==> src/rtl/priority_scan_encoder.sv <==
// Sequential priority scan encoder: captures a request vector and emits the index
// of every set bit, one per accepted output beat, lowest-first or highest-first.
module priority_scan_encoder #(
  parameter int  WIDTH     = 8,
  parameter bit  MSB_FIRST = 1'b0,
  localparam int IDX_W     = $clog2(WIDTH)
) (
  input  logic             clk,
  input  logic             rst_n,
  input  logic [WIDTH-1:0] inData,
  input  logic             inValid,
  output logic             inReady,
  output logic [IDX_W-1:0] outIdx,
  output logic             outValid,
  input  logic             outReady,
  output logic             outLast,
  output logic             outNone,
  output logic [IDX_W:0]   outCnt
);

  localparam logic [0:0]       ST_IDLE = 1'b0;
  localparam logic [0:0]       ST_SCAN = 1'b1;
  localparam logic [WIDTH-1:0] ONE_VEC = {{(WIDTH-1){1'b0}}, 1'b1};

  logic [0:0]       state_q, state_d;
  logic [WIDTH-1:0] pending_q, pending_d;
  logic [IDX_W:0]   cnt_q, cnt_d;
  logic             none_q, none_d;
  logic             live_q, live_d;

  logic             scan_s;
  logic             single_s;
  logic [IDX_W-1:0] pick_s;
  logic [WIDTH-1:0] pick_mask_s;

  // Last hit wins, so the walk direction decides which end has priority.
  function automatic logic [IDX_W-1:0] pick_index(input logic [WIDTH-1:0] vec);
    logic [IDX_W-1:0] idx;
    idx = '0;
    for (int i = 0; i < WIDTH; i++) begin
      if (MSB_FIRST) begin
        idx = vec[i] ? IDX_W'(i) : idx;
      end else begin
        idx = vec[WIDTH-1-i] ? IDX_W'(WIDTH-1-i) : idx;
      end
    end
    return idx;
  endfunction

  function automatic logic [IDX_W:0] popcount(input logic [WIDTH-1:0] vec);
    logic [IDX_W:0] sum;
    sum = '0;
    for (int i = 0; i < WIDTH; i++) begin
      sum = sum + {{IDX_W{1'b0}}, vec[i]};
    end
    return sum;
  endfunction

  // Outputs decode registered state only; live_q holds inReady low until reset has released.
  always_comb begin
    scan_s      = (state_q == ST_SCAN);
    pick_s      = pick_index(pending_q);
    pick_mask_s = ONE_VEC << pick_s;
    single_s    = (pending_q != '0) && ((pending_q & (pending_q - ONE_VEC)) == '0);
    inReady     = live_q && !scan_s;
    outValid    = scan_s;
    outIdx      = scan_s ? pick_s : '0;
    outLast     = scan_s && (none_q || single_s);
    outNone     = scan_s && none_q;
    outCnt      = scan_s ? cnt_q : '0;
  end

  // Next-state logic: capture in IDLE, retire one bit per accepted beat in SCAN.
  always_comb begin
    state_d   = state_q;
    pending_d = pending_q;
    cnt_d     = cnt_q;
    none_d    = none_q;
    live_d    = 1'b1;
    case (state_q)
      ST_IDLE: begin
        if (inValid && live_q) begin
          pending_d = inData;
          cnt_d     = popcount(inData);
          none_d    = (inData == '0);
          state_d   = ST_SCAN;
        end else begin
          state_d   = ST_IDLE;
        end
      end
      ST_SCAN: begin
        if (outReady) begin
          pending_d = pending_q & ~pick_mask_s;
          if (outLast) begin
            state_d = ST_IDLE;
            cnt_d   = '0;
            none_d  = 1'b0;
          end else begin
            state_d = ST_SCAN;
          end
        end else begin
          state_d = ST_SCAN;
        end
      end
      default: begin
        state_d   = ST_IDLE;
        pending_d = '0;
        cnt_d     = '0;
        none_d    = 1'b0;
      end
    endcase
  end

  // State registers with synchronous active-low reset taking priority over everything.
  always_ff @(posedge clk) begin
    if (!rst_n) begin
      state_q   <= ST_IDLE;
      pending_q <= '0;
      cnt_q     <= '0;
      none_q    <= 1'b0;
      live_q    <= 1'b0;
    end else begin
      state_q   <= state_d;
      pending_q <= pending_d;
      cnt_q     <= cnt_d;
      none_q    <= none_d;
      live_q    <= live_d;
    end
  end

endmodule

==> config.mk <==
export PLATFORM = asap7
export DESIGN_NAME = priority_scan_encoder
export DESIGN_NICKNAME = d
export VERILOG_FILES = /design/src/rtl/priority_scan_encoder.sv
export SDC_FILE = /design/constraint.sdc
export NUM_CORES = 1
export LEC_CHECK = 0
export CAP_MARGIN = 20
export CORE_MARGIN = 1
export CORE_UTILIZATION = 60
export CORNER = TC
export CTS_CLUSTER_DIAMETER = 40
export DETAILED_ROUTE_END_ITERATION = 6
export DONT_BUFFER_PORTS = 1
export GPL_TIMING_DRIVEN = 0
export PLACE_DENSITY = 0.78
export SLEW_MARGIN = 40
export SYNTH_ARGS = -nofsm -noshare
export SYNTH_HDL_FRONTEND = slang
export SYNTH_SLANG_ARGS = --single-unit
export TNS_END_PERCENT = 100
==> constraint.sdc <==
# times in ps, capacitances in fF
create_clock -name clk -period 753 [get_ports clk]
set_clock_uncertainty 20 [all_clocks]
set_input_delay 112.95 -clock clk [delete_from_list [all_inputs] [get_ports clk]]
set_output_delay 112.95 -clock clk [all_outputs]
set_load 2 [all_outputs]
==> flow_summary.json, run 1 <==
{
  "status": "completed",
  "p_comb_share_pct": 36.2,
  "rrSetupSlack_ps": 464,
  "io_buffers": 0,
  "min_period_ps": 479,
  "wl_per_cell_um": 1.55,
  "ys_seq_elements": 15,
  "async_flop_share_pct": 0,
  "ant_nets": 0,
  "pre_cts_slack_ps": 226,
  "yosysWarnings": 1,
  "p_sw_share_pct": 32.9,
  "globalplace.congestion": 0.529,
  "ir_worst_vdd_mv": 1.95,
  "max_slew.worst_pin.slew_ps": 112,
  "dp_cells": 175,
  "die_h_um": 7.21,
  "cp.required_ps": 763,
  "instances_no_fill": 179,
  "row_count": 19,
  "final_cell_mix": "INVx1, AO21x1, DFFHQNx1",
  "start_util_pct": 61.3,
  "worstPathArrival_ps": 490,
  "min_period_over_period_pct": 63.7,
  "crit_type": "primary input to register",
  "first_global_vias": 1025,
  "drc_errors": 0,
  "synth_area_um2": 16.3,
  "max_freq_mhz": 2090,
  "finalWorstSetupSlack_ps": 274,
  "via_count": 1174,
  "wl_um": 278,
  "cts_made_buffers": 3,
  "power_density_nw_per_um2": 3490,
  "min_to": "live_q",
  "htree_num_levels": 1,
  "crit_fanout": 4,
  "synth_nets": 153,
  "cts_root_buffer": "BUFx2",
  "cts.reportedPaths.clkPinSlew_ps": 25,
  "clock_path_buffers": 2,
  "grt_max_degree": 11,
  "relSlewSlack_pct": 65.2,
  "synth_area_per_cell_um2": 0.119,
  "gr-total-overflow": 0,
  "min-delay-start": "rst_n",
  "power.internal_w": 0.0000415,
  "cts_tree": "done",
  "yosysTopAreaCell": "DFFHQNx1",
  "firstDrtPassIters": 4,
  "core-area_um2": 26.6,
  "antenna_cells": 0,
  "hp-class": "primary input to register",
  "clock-sinks": 15,
  "startpoint_type": "primary input",
  "clk_latency_ps": 42,
  "netlist_top_cells_area": "DFFHQNx1, AO21x1, NAND2x1, AOI21x1, FAx1",
  "end_kind": "register",
  "leakage_nw": 15.3,
  "final_nets": 158,
  "seq_power_share_pct": 43.7,
  "synth_top_area_share_pct": 26.8,
  "tns_ps": 0,
  "synth_ff_type": "DFFHQNx1",
  "drtIter0Drc": 37,
  "cts_hold_buffers": 0,
  "timing.rr.start": "pending_q[1]",
  "postCtsSetupRepairBufs": 0,
  "syn2layout_area_growth_pct": 8.58,
  "cts_resized": 0,
  "maxCapViolations": 0,
  "synth_cells": 137,
  "setup_viol": 0,
  "report.final.hold_viol_count": 0,
  "slew_viol_final": 0,
  "rsz0062_at_grt": "false",
  "synth.distinct_cells": 34,
  "whs_path_depth": 0,
  "yosysSeqAreaShare_pct": 26.8,
  "io_pins": 23,
  "die_area_um2": 52.0,
  "layout-drive-gt1-share_pct": 28.4,
  "die_w_um": 7.21,
  "p_clk_share_pct": 20.1,
  "grt_usage_pct": 6.99,
  "power_switching_w": 0.0000203,
  "reg2reg_depth": 6,
  "r2r_end": "cnt_q[0]",
  "grt_pass1_wl_um": 467,
  "viasPerCell": 6.56,
  "place.detailed.hpwl_um": 225,
  "fill_cells": 147
}
## logic make-up after synthesis
logic type      after synthesis  synth area share (%)
xor+xnor                      1                 0.983
buf+inv                      26                  10.5
compound gates               42                  27.4
fa+ha+maj                     5                  5.81
simple gates                 48                  28.4
flops                        15                  26.8
## how the worst max path moves through the flow
stage,slack [ps],startpoint,endpoint,cells after the start
6_report,274,inData[0],cnt_q[1],10
5_1_grt,253,inData[0],cnt_q[1],10
3_3_place_gp,244,inData[0],cnt_q[1],10
4_1_cts,276,inData[0],cnt_q[1],10
3_5_place_dp,226,inData[0],cnt_q[1],10
2_1_floorplan,266,inData[0],cnt_q[1],10
## metrics by stage
| stage | power [W] | hold WS (ps) | instance area, um2 | utilization [%] |
|---|---|---|---|---|
| floorplan | 0.0000485 | 43.7 | 16.3 | - |
| global placement | 0.0000500 | 44.6 | 17.4 | 65.5 |
| detailed placement | 0.0000504 | 45.1 | 17.4 | 65.5 |
| CTS | 0.0000622 | 32.0 | 17.7 | 66.6 |
| global route | 0.0000641 | 30.0 | 17.7 | 66.6 |
| finish | 0.0000619 | 33.1 | 17.7 | 66.6 |
## sequential cells by signal (all words and copies together) (netlist names)
register,cells
cnt_q,4
live_q,1
pending_q,8
outValid,1
none_q,1
## final cells by class
class / instances / area (um2) / area share (%)
Multi-Input combinational cell: 96 / 10.2 / 57.7
Sequential cell: 15 / 4.37 / 24.7
Tap cell: 38 / 1.11 / 6.26
Buffer: 8 / 0.919 / 5.19
Inverter: 18 / 0.802 / 4.53
Clock buffer: 4 / 0.292 / 1.65
## per-layer routing
metal	track usage [%]	wire length (um)	vias to the layer above
M1	-	-	470
M2	16.4	102	608
M3	12.3	124	84
M4	3.44	38	12
M5	2.51	12	0
M6	0	0	0
M7	0	0	-
## cell usage after synthesis (all sizes together) (2+ instances only)
cell and n:
AND2 5, AND3 6, AND4 5, AO21 21, AO32 3, AOI21 7
BUF 8, DFFHQN 15, FA 4, INV 18, NAND2 12, NOR2 10
OA211 3, OAI21 4, OR2 4, OR4 2, OR5 2
## power by group through the flow
stage	clock network [W]	registers (W)	logic (W)
floorplan	0	0.0000279	0.0000207
global placement	0	0.0000280	0.0000220
detailed placement	0	0.0000280	0.0000224
CTS	0.0000127	0.0000270	0.0000225
global route	0.0000134	0.0000271	0.0000236
finish	0.0000125	0.0000270	0.0000224
## worst max-delay path, stage by stage
cell and delay (ps):
INVx1 13, FAx1 56, INVx1 18, FAx1 61, INVx1 19, FAx1 94, NAND3x1 46, AND3x1 31
OA21x2 22, AO21x2 15
Note: power is estimated with default switching activity, not from simulation.
==> inputs of run 2 (changes only) <==
Clock period 753 ps to 450 ps, I/O delays scaled along.
==> run 2 against run 1 <==
Effect of this change: via count is 1.4% higher; sequential share of layout area is 0.22 points lower; total power is 70% higher; count of clock-buffer cells in the layout stayed put; critical path depth is 1 higher; wire length is 0.36% lower; cell count is 1.1% higher; sequential power is 67% higher; largest cell class unchanged; largest power group unchanged.
==> flow_summary.json, run 2 (synthesis results as in run 1) <==
{
  "status": "completed",
  "grt_usage_pct": 7.01,
  "register_area_um2": 4.37,
  "final_nets": 160,
  "rsz0062_at_grt": "false",
  "die_w_um": 7.21,
  "layout-drive-gt1-share_pct": 29.4,
  "multiInputGateArea_um2": 10.2,
  "min_period_ps": 422,
  "maxCapViolations": 0,
  "first_global_vias": 1036,
  "report.final.hold_viol_count": 0,
  "top_register": "pending_q",
  "via_count": 1190,
  "hp-class": "primary input to register",
  "instances_no_fill": 181,
  "globalplace.congestion": 0.529,
  "holdWs_ps": 4.76,
  "final_cell_mix": "INVx1, AO21x1, DFFHQNx1",
  "grt_pass1_wl_um": 468,
  "end_kind": "register",
  "io_buffers": 0,
  "wl_per_cell_um": 1.53,
  "ant_nets": 0,
  "pre_cts_slack_ps": -31.1,
  "cts_made_buffers": 3,
  "gr-total-overflow": 0,
  "max_slew.worst_pin.slew_ps": 68.9,
  "startpoint_type": "primary input",
  "cp.required_ps": 460,
  "wl_um": 277,
  "core-area_um2": 26.6,
  "power_density_nw_per_um2": 5880,
  "dp_cells": 175,
  "die_area_um2": 52.0,
  "syn2layout_area_growth_pct": 9.56,
  "slowest_delay_ps": 64,
  "setup_viol": 0,
  "crit_buf_inv": 4,
  "drtIter0Drc": 40,
  "htree_num_levels": 1,
  "clock_path_buffers": 2,
  "cpMaxStageDelayCell": "FAx1",
  "crit_type": "primary input to register",
  "firstDrtPassIters": 4,
  "power_w": 0.000105,
  "row_count": 19,
  "clk_latency_ps": 42,
  "antenna_cells": 0,
  "cts.reportedPaths.clkPinSlew_ps": 25,
  "viasPerCell": 6.57,
  "relSlewSlack_pct": 78.5,
  "place.detailed.hpwl_um": 225,
  "fill_cells": 146,
  "top_regs": "pending_q: 8 flops, cnt_q: 4 flops",
  "clock-sinks": 15,
  "io_pins": 23,
  "drc_errors": 0,
  "finalWorstSetupSlack_ps": 28.0,
  "cts_root_buffer": "BUFx2",
  "min_period_over_period_pct": 93.8,
  "slew_viol_final": 0,
  "cts_resized": 0,
  "cts_tree": "done",
  "max_freq_mhz": 2370,
  "worstPathArrival_ps": 432,
  "cp_top_family": "adder cells",
  "leakage_nw": 15.5,
  "largest_reg_flops": 8,
  "die_h_um": 7.21,
  "crit_fanout": 3,
  "final_core_util_pct": 67.2,
  "path_cells": "INVx1 -> FAx1 -> INVx1 -> FAx1 -> INVx1 -> FAx1 -> FAx1 -> INVx1 -> AND5x1 -> OA211x2 -> AO21x2",
  "grt_max_degree": 11,
  "ir_worst_vdd_mv": 3.44,
  "start_util_pct": 61.3
}
## run 2: cell types whose count changed in the layout (fill, tap and decap cells not counted), sizes merged
cell  before  now
BUF       12   14
## run 2: power breakdown
group | internal, W | switching [W] | total, W
sequential | 0.0000427 | 0.00000248 | 0.0000452
clock | 0.00000904 | 0.0000118 | 0.0000208
combinational | 0.0000190 | 0.0000201 | 0.0000391
## run 2: timing repair
item | CTS | global route
endpoints found under the setup margin | 0 | 1
setup buffers | 0 | 1
hold buffers | 1 | 0
hold endpoints to repair | 1 | 0
## run 2: final timing paths
| check | start | to | slack (ps) | depth (start not counted) |
|---|---|---|---|---|
| worst min-delay path | rst_n | live_q | 5 | 1 |
| worst max-delay path | inData[0] | cnt_q[3] | 28 | 11 |
| worst min register to register | cnt_q[2] | cnt_q[2] | 44 | 2 |
| worst max register to register | pending_q[1] | cnt_q[0] | 161 | 6 |
## run 2: per-stage QoR
stage	setup TNS, ps	instance area (um2)
6_report	0	17.9
2_1_floorplan	0	16.3
5_1_grt	0	17.9
3_3_place_gp	-26.2	17.4
3_5_place_dp	-85.8	17.4
4_1_cts	0	17.8
## run 2: layer usage
layer	wire, um	global-route usage, %	vias up
M3	122	12.4	88
M6	0	0	0
M1	-	-	474
M7	0	0	-
M5	12	2.51	0
M4	37	3.20	12
M2	104	16.5	616
## run 2: final cells by class
type | count | share of cell area, %
inverter | 18 | 4.49
multi-input combinational | 96 | 57.2
timing repair buffer | 2 | 0.897
buffer | 8 | 5.14
clock buffer | 4 | 1.63
tap | 38 | 6.20
sequential | 15 | 24.5
